[src/rtl/clk_speed_timer.sv]
// Two-digit BCD countdown timer stepped by rising edges of a selectable slow divider output.
// Optional build macro: CLK_TIMER_AUTO_RELOAD_EN (on expiry, reload the last start value and keep running).
module clk_speed_timer #(
  parameter logic [1:0] SEL_RESET   = 2'd2,
  parameter logic [7:0] DEFAULT_VAL = 8'h30
) (
  input  logic       clock_50,
  input  logic       reset,
  input  logic       c025hz,
  input  logic       c05hz,
  input  logic       c1hz,
  input  logic       c2hz,
  input  logic [1:0] sel,
  input  logic       start,
  input  logic       pause,
  input  logic [7:0] load_val,
  output logic [3:0] tens,
  output logic [3:0] units,
  output logic       running,
  output logic       done,
  output logic       expired
);

  typedef enum logic [1:0] {
    S_IDLE  = 2'd0,
    S_RUN   = 2'd1,
    S_PAUSE = 2'd2,
    S_DONE  = 2'd3
  } state_t;

  state_t     state_q;
  logic       src;
  logic       smp_q;
  logic       prev_q;
  logic [1:0] sel_q;
  logic       tick;
  logic [7:0] load;
  logic [7:0] dec;

  // SEL_RESET only records the divider's power-up choice; sel is always honoured.
  logic sel_reset_unused;
  assign sel_reset_unused = ^SEL_RESET;

  function automatic logic [7:0] sanitise(input logic [7:0] v);
    logic [3:0] t;
    logic [3:0] u;
    t = v[7:4];
    u = v[3:0];
    if (t > 4'd9 && u > 4'd9) return DEFAULT_VAL;
    if (t > 4'd9) t = 4'd9;
    if (u > 4'd9) u = 4'd9;
    return {t, u};
  endfunction

  always_comb begin
    src = c025hz;
    case (sel)
      2'd0:    src = c025hz;
      2'd1:    src = c05hz;
      2'd2:    src = c1hz;
      default: src = c2hz;
    endcase
  end

  always_ff @(posedge clock_50) begin
    if (!reset) begin
      smp_q  <= 1'b0;
      prev_q <= 1'b0;
      sel_q  <= sel;
    end else begin
      smp_q  <= src;
      prev_q <= smp_q;
      sel_q  <= sel;
    end
  end

  // A sel change masks the edge detector for the cycle in which sel and sel_q disagree.
  assign tick = smp_q & ~prev_q & (sel == sel_q);
  assign load = sanitise(load_val);

  always_comb begin
    if (units != 4'd0)     dec = {tens, units - 4'd1};
    else if (tens != 4'd0) dec = {tens - 4'd1, 4'd9};
    else                   dec = 8'h00;
  end

`ifdef CLK_TIMER_AUTO_RELOAD_EN
  logic [7:0] last_q;

  always_ff @(posedge clock_50) begin
    if (!reset)     last_q <= 8'h00;
    else if (start) last_q <= load;
  end
`endif

  always_ff @(posedge clock_50) begin
    if (!reset) begin
      state_q <= S_IDLE;
      tens    <= 4'd0;
      units   <= 4'd0;
      running <= 1'b0;
      done    <= 1'b0;
      expired <= 1'b0;
    end else begin
      done <= 1'b0;
      case (state_q)
        S_IDLE, S_DONE: begin
          if (start) begin
            {tens, units} <= load;
            if (load == 8'h00) begin
              state_q <= S_DONE;
              done    <= 1'b1;
              running <= 1'b0;
              expired <= 1'b1;
            end else begin
              state_q <= S_RUN;
              running <= 1'b1;
              expired <= 1'b0;
            end
          end
        end
        S_RUN: begin
          if (start) begin
            {tens, units} <= load;
          end else if (pause) begin
            state_q <= S_PAUSE;
            running <= 1'b0;
          end else if (tick && {tens, units} == 8'h01) begin
            done <= 1'b1;
`ifdef CLK_TIMER_AUTO_RELOAD_EN
            {tens, units} <= last_q;
`else
            {tens, units} <= 8'h00;
            state_q       <= S_DONE;
            running       <= 1'b0;
            expired       <= 1'b1;
`endif
          end else if (tick) begin
            {tens, units} <= dec;
          end
        end
        S_PAUSE: begin
          // Ticks arriving here are dropped; the edge detector keeps tracking.
          if (start) begin
            {tens, units} <= load;
            state_q       <= S_RUN;
            running       <= 1'b1;
          end else if (!pause) begin
            state_q <= S_RUN;
            running <= 1'b1;
          end
        end
        default: begin
          state_q <= S_IDLE;
          running <= 1'b0;
          expired <= 1'b0;
        end
      endcase
    end
  end

endmodule
[config.mk]
export PLATFORM = ihp-sg13g2
export DESIGN_NAME = clk_speed_timer
export DESIGN_NICKNAME = d
export VERILOG_FILES = /design/src/rtl/clk_speed_timer.sv
export SDC_FILE = /design/constraint.sdc
export NUM_CORES = 1
export LEC_CHECK = 0
export BUFFER_PORTS_ARGS = -buffer_cell sg13g2_buf_4
export CORE_MARGIN = 20
export CORE_UTILIZATION = 42
export CTS_CLUSTER_DIAMETER = 50
export CTS_CLUSTER_SIZE = 8
export DETAILED_ROUTE_END_ITERATION = 10
export PLACE_DENSITY_LB_ADDON = 0.12
export SYNTH_ARGS = -nofsm -noshare
export SYNTH_HDL_FRONTEND = slang
export SYNTH_SLANG_ARGS = --single-unit
[constraint.sdc]
create_clock -name clock_50 -period 1.9 [get_ports clock_50]
set_input_delay 0.38 -clock clock_50 [delete_from_list [all_inputs] [get_ports clock_50]]
set_output_delay 0.38 -clock clock_50 [all_outputs]
set_load 0.05 [all_outputs]
Word-level counts from Yosys, hierarchy flattened

Cells that the tools add are included.

Output and inout port bits: 11
Word-level logic and storage cells: 94
Input bits: 18
Bits in registers: 17

Magnitude comparators: 2
$add $sub $neg: 2
Equality and inequality tests: 17
Reduce and logical (&&, ||, !) cells: 14
Bitwise gates (word level): 3
Muxes and demuxes: 47

Operators with widths:

| cell                  | number |
|---|---|
| $mux W4               | 12 |
| $mux W8               | 4 |
| $mux W1               | 17 |
| $pmux W4 S2           | 2 |
| $mux W2               | 7 |
| $ne A3 B3 Y1 const B  | 3 |
| $eq A8 B1 Y1 const B  | 1 |
| $gt A4 B4 Y1 const B  | 2 |
| $logic_not A8 Y1      | 1 |
| $ne A2 B2 Y1 const B  | 4 |
| $ne A4 B4 Y1 const B  | 2 |
| $reduce_and A4 Y1     | 2 |
| $reduce_bool A4 Y1    | 2 |
| $sub A4 B1 Y4 const B | 2 |
| $eq A2 B2 Y1 const B  | 3 |
| $pmux W1 S3           | 2 |
| $pmux W2 S3           | 1 |
| $reduce_and A5 Y1     | 1 |
| $eq A2 B1 Y1 const B  | 2 |
| $logic_not A2 Y1      | 2 |
| $pmux W1 S2           | 2 |
| $reduce_and A3 Y1     | 1 |
| $reduce_or A3 Y1      | 1 |
| $and A1 B1 Y1         | 2 |
| 6 further kinds       | 7 |

Depth between registers and ports, before layout

Word-level depth: 8
Gate-level depth with buffers: 8
Depth with buffers taken out: 6

Worst setup path before layout

Ideal clock, no wire load.

Kind: input-to-reg
Start: in sel[1]
End: reg tens[0]
Data required time: 1776 ps
Stages: 6
Library setup time: 124 ps
Data arrival time: 1126 ps
Path buffers: 0
Slack: 650 ps
Cells stage by stage: xor2_1 or4_1 nor4_2 nor2_2 mux2_1 nor2_2

Longest elaborated chain between the ends: 7
Elaborated cells between the ends (all ways): 10
Those cells by class: 3 x eq/ne; 4 x mux; 1 x bitwise; 2 x reduce/logical

Ends and longest elaborated chain:

| item                 | line | source |
|---|---|---|
| start, declared      | 13   | `input logic [1:0] sel,` |
| $eq A2 B2 Y1 (*)     | 78   | `assign tick = smp_q & ~prev_q & (sel == sel_q);` |
| $and A1 B1 Y1 (*)    | 78   |  |
| $logic_and A1 B1 Y1  | 128  | `end else if (tick && {tens, units} == 8'h01) begin` |
| $mux W4              | 128  |  |
| $mux W4              | 125  | `end else if (pause) begin` |
| $mux W4              | 123  | `if (start) begin` |
| $pmux W4 S2          | 106  | `case (state_q)` |
| end signal, assigned | 109  | `{tens, units} <= load;` |
| end signal, assigned | 124  | `{tens, units} <= load;` |
| end signal, assigned | 145  | `{tens, units} <= load;` |
| end, declared        | 17   | `output logic [3:0] tens,` |

Mark *: on every way between the ends. The rest lies on a longest branch, timed or not. The select of a mux whose other input is x is not followed.
A chain may end at the register's enable or synchronous reset.

Final worst setup path

Start: in start
End: reg tens[2]

Longest elaborated chain between the ends: 2
Elaborated cells between the ends (all ways): 7
Those cells by class: 4 x eq/ne; 2 x mux; 1 x reduce/logical

Ends and longest elaborated chain:

| item                                                                     | line | source |
|---|---|---|
| start, declared                                                          | 14   | `input logic start,` |
| $ne A4 B4 Y1 (no source line), or another cell as far along              | --   |  |
| $reduce_and A4 Y1 (no source line) / $pmux W4 S2 (equally long branches) | --   |  |

Several ways; a longest one is shown, not always the timed one.

==> reports/qor.txt <==
STATUS
-----------------------------------------------------------------------------------
Run status ........................................................... finished, final reports clean

CLOCKING
-----------------------------------------------------------------------------------
Post-CTS Setup Repair Bufs ...........................................            0
Maximum buffer depth of the clock tree ...............................            2
Clock latency of the later-clocked register in the worst-skew pair ...      0.19 ns
Number of buffers created by CTS .....................................            5
Total number of H-tree levels ........................................            2
Clk sinks ............................................................           17
Hold buffer count at CTS .............................................            0
Clk pin slew, worst setup/hold paths .................................      0.04 ns
Clock tree from TritonCTS ............................................         done
Clock root cell ...................................................... sg13g2_buf_4
Post-cts resize count ................................................            0

LAYOUT
-----------------------------------------------------------------------------------
Leading cell type in the layout, fill and taps excluded .............. sg13g2_buf_4
Synthesis-to-finish area growth ......................................        29.2%
Top library cells by usage in the layout, fill and taps aside ........ sg13g2_buf_4 (33), sg13g2_dfrbpq_1 (17), sg13g2_tiehi (17), sg13g2_a21oi_1 (15), sg13g2_nor2_1 (12)
Fraction of layout cells with a size suffix above 1 ..................        0.237
Post-layout net count ................................................          207
Number of antenna diodes .............................................            0
Number of fillers in the final layout ................................          251
Fraction of the core area covered by cells at the end of the flow ....        0.596
Count of placed standard cells in the final layout, fillers left out .          190

DETAILED ROUTING
-----------------------------------------------------------------------------------
Drt first-iter violations ............................................           55
Metal2 WL ............................................................      2280 um
Number of iterations in the first detailed-routing pass ..............            4
Total via count in the routed design .................................         1089
Average vias per placed instance .....................................         5.73
Antenna Violating Nets Remaining .....................................            0
Metal3 routed wirelength .............................................      1850 um
Routed wl Metal4 .....................................................        78 um
Final routed wirelength across all metal layers ......................      4210 um
Post-DR wirelength/cell ..............................................      22.1 um
DRC violations left ..................................................            0

WORST HOLD PATH
-----------------------------------------------------------------------------------
Worst min-delay path category ........................................      reg2reg
Cell depth of the worst hold path ....................................            1

TIMING
-----------------------------------------------------------------------------------
Minimum setup slack in the final design ..............................     0.597 ns
Setup Viol. Count Final ..............................................            0
Max Freq .............................................................      768 MHz
Setup TNS ............................................................         0 ns
Final count of hold timing violations ................................            0
Final Max Slew Viols .................................................            0
Worst hold-check slack ...............................................     0.278 ns
Final worst path period need .........................................      1.30 ns
Slew at the pin with the worst max-slew slack ........................     0.239 ns
Tcrit/Tclk final .....................................................        0.686
Maximum clock skew at final layout ...................................   0.00398 ns
Pins over their fanout limit .........................................            0
Relative max-transition margin .......................................        0.905
Setup repair after global routing missed its margin ..................           no

FLOORPLANNING
-----------------------------------------------------------------------------------
Die Area .............................................................    12100 um2
Number of primary I/O pins ...........................................           29
Count of standard-cell rows ..........................................           17
Die Width ............................................................       110 um
Initial Util .........................................................        0.461
Number of tap cells inserted .........................................            0
Chip height ..........................................................       110 um
Core area ............................................................     4470 um2

POWER
-----------------------------------------------------------------------------------
Fraction of power spent switching nets ...............................        0.223
Sequential share of power ............................................        0.593
P_int ................................................................       681 uW
IR drop worst, VDD ...................................................      2100 uV
Static leakage power .................................................     0.127 uW
Pwr dens .............................................................   329 nW/um2
Switching pwr ........................................................       196 uW
Part of the power in combinational logic .............................        0.189
Clock group share of total power .....................................        0.218

SYNTHESIS
-----------------------------------------------------------------------------------
Part of the Yosys area used for sequential elements ..................        0.404
Synth unique cells ...................................................           33
Average size of a mapped cell ........................................     15.2 um2
Area share of the largest cell type after synthesis ..................        0.404
Cell taking the most area after synthesis ............................ sg13g2_dfrbpq_1
Mapped Area ..........................................................     2060 um2
Flop and latch count out of synthesis ................................           17
Warnings, synthesis ..................................................            1
Synthesized instance count ...........................................          136
Synth area leaders ................................................... sg13g2_dfrbpq_1 (40%), sg13g2_a21oi_1 (6.6%), sg13g2_o21ai_1 (4.8%)

GRT
-----------------------------------------------------------------------------------
GRT overflow .........................................................            0
Number of antenna violations at the first check in global routing ....            0
Overall routing resource usage .......................................       0.0520
Maximum number of pins on one net before global-route repair .........            9
Number of global-route vias before repair ............................         1126
Global-route wire length before repair ...............................      6930 um

PLACEMENT
-----------------------------------------------------------------------------------
Port-buffer cells ....................................................           28
Pre-CTS setup slack ..................................................     0.437 ns
Number of placed cells counting well taps ............................          182
Routability congestion estimate ......................................        0.489
HPWL Detailed ........................................................      3390 um

CRITICAL PATH
-----------------------------------------------------------------------------------
Required arrival time at the worst endpoint ..........................      1.96 ns
Termination of the worst setup path ..................................      tens[2]
Setup CP Type ........................................................       in2reg
Critical R2R Capture .................................................      tens[2]
Category of the worst setup path capture point .......................         flop
Depth of the most critical reg-to-reg path ...........................            7
Worst Setup Start Kind ...............................................   input port
Worst EP arrival .....................................................      1.36 ns
Max Fanout on Critical Path ..........................................            7
Startpoint of the worst register-to-register path ....................   state_q[0]
Launch point of the critical path ....................................        start
Reg-to-reg slack, setup ..............................................      0.61 ns

RUN
-----------------------------------------------------------------------------------
Max-cap violations ...................................................            0

-- power by group through the flow --
stage	combinational, uW	sequential, uW	clock (uW)
floorplan	85.3	545	0
finish	165	520	191
global placement	162	525	0
detailed placement	164	526	0
global route	181	522	217
CTS	165	520	198
-- synth_stat cells --
master	count
sg13g2_a221oi_1	3
sg13g2_nand4_1	1
sg13g2_a21oi_1	15
sg13g2_inv_1	5
sg13g2_mux2_1	2
sg13g2_nor4_2	3
sg13g2_and2_1	4
sg13g2_buf_4	1
sg13g2_nand2_1	6
sg13g2_a21o_1	2
sg13g2_nor3_2	1
sg13g2_nand3b_1	1
sg13g2_nor2b_1	4
sg13g2_tiehi	1
sg13g2_nor4_1	3
sg13g2_o21ai_1	11
sg13g2_or4_1	1
sg13g2_a21oi_2	2
sg13g2_mux4_1	1
sg13g2_nor3_1	9
sg13g2_buf_1	2
sg13g2_buf_8	1
sg13g2_nand2b_2	2
sg13g2_nand3_1	4
sg13g2_dfrbpq_1	17
sg13g2_or3_1	2
sg13g2_nor2_2	3
sg13g2_nand2b_1	6
sg13g2_nor2b_2	1
sg13g2_xor2_1	2
sg13g2_or2_1	5
sg13g2_nor2_1	12
sg13g2_a22oi_1	3
-- cell families after synthesis --
group,count (synthesis),share of synthesized area
flops,17,0.404
simple gates,68,0.326
buf+inv,9,0.0387
compound gates,36,0.178
other cells,1,0.00352
mux,3,0.0361
xor+xnor,2,0.0141
-- sequential cells by signal (all words and copies together), names as in the netlist --
signal	cells
state_q	2
running	1
prev_q	1
sel_q	2
units	4
smp_q	1
tens	4
done	1
expired	1
-- metal layers --
layer,share of wire,global-route usage,up-vias
Metal1,-,-,593
Metal2,0.54,0.132,474
Metal3,0.44,0.0821,22
Metal4,0.019,0,0
Metal5,0,0,-
-- critical path: stages --
cell             delay (ns)
sg13g2_buf_4           0.07
sg13g2_buf_1           0.12
sg13g2_inv_1           0.07
sg13g2_nand2b_2        0.12
sg13g2_buf_1           0.15
sg13g2_nor4_2          0.15
sg13g2_a22oi_1         0.10
sg13g2_or2_1           0.13
sg13g2_a21oi_1         0.07
-- worst min path at each step --
stage	startpoint	endpoint	slack, ns
finish	smp_q	prev_q	0.28
global route	sel[0]	sel_q[0]	0.27
CTS	sel[1]	sel_q[1]	0.28
detailed placement	smp_q	prev_q	0.27
global placement	smp_q	prev_q	0.26
floorplan	smp_q	prev_q	0.25
-- layout make-up --
| type | count | area [um2] | area share |
|---|---|---|---|
| clock buffer | 5 | 72.6 | 0.0272 |
| clock inverter | 3 | 16.3 | 0.00613 |
| inverter | 5 | 27.2 | 0.0102 |
| multi-input combinational | 109 | 1140 | 0.429 |
| sequential | 17 | 833 | 0.312 |
| tie | 17 | 123 | 0.0463 |
| timing repair buffer | 34 | 450 | 0.169 |
-- per-stage QoR --
| stage | total power, uW | instance area [um2] |
|---|---|---|
| after floorplan | 631 | 2180 |
| after global placement | 687 | 2580 |
| after detailed placement | 689 | 2580 |
| after CTS | 883 | 2670 |
| after global routing | 920 | 2670 |
| final | 877 | 2670 |
Note: power is estimated with default switching activity, not from simulation.
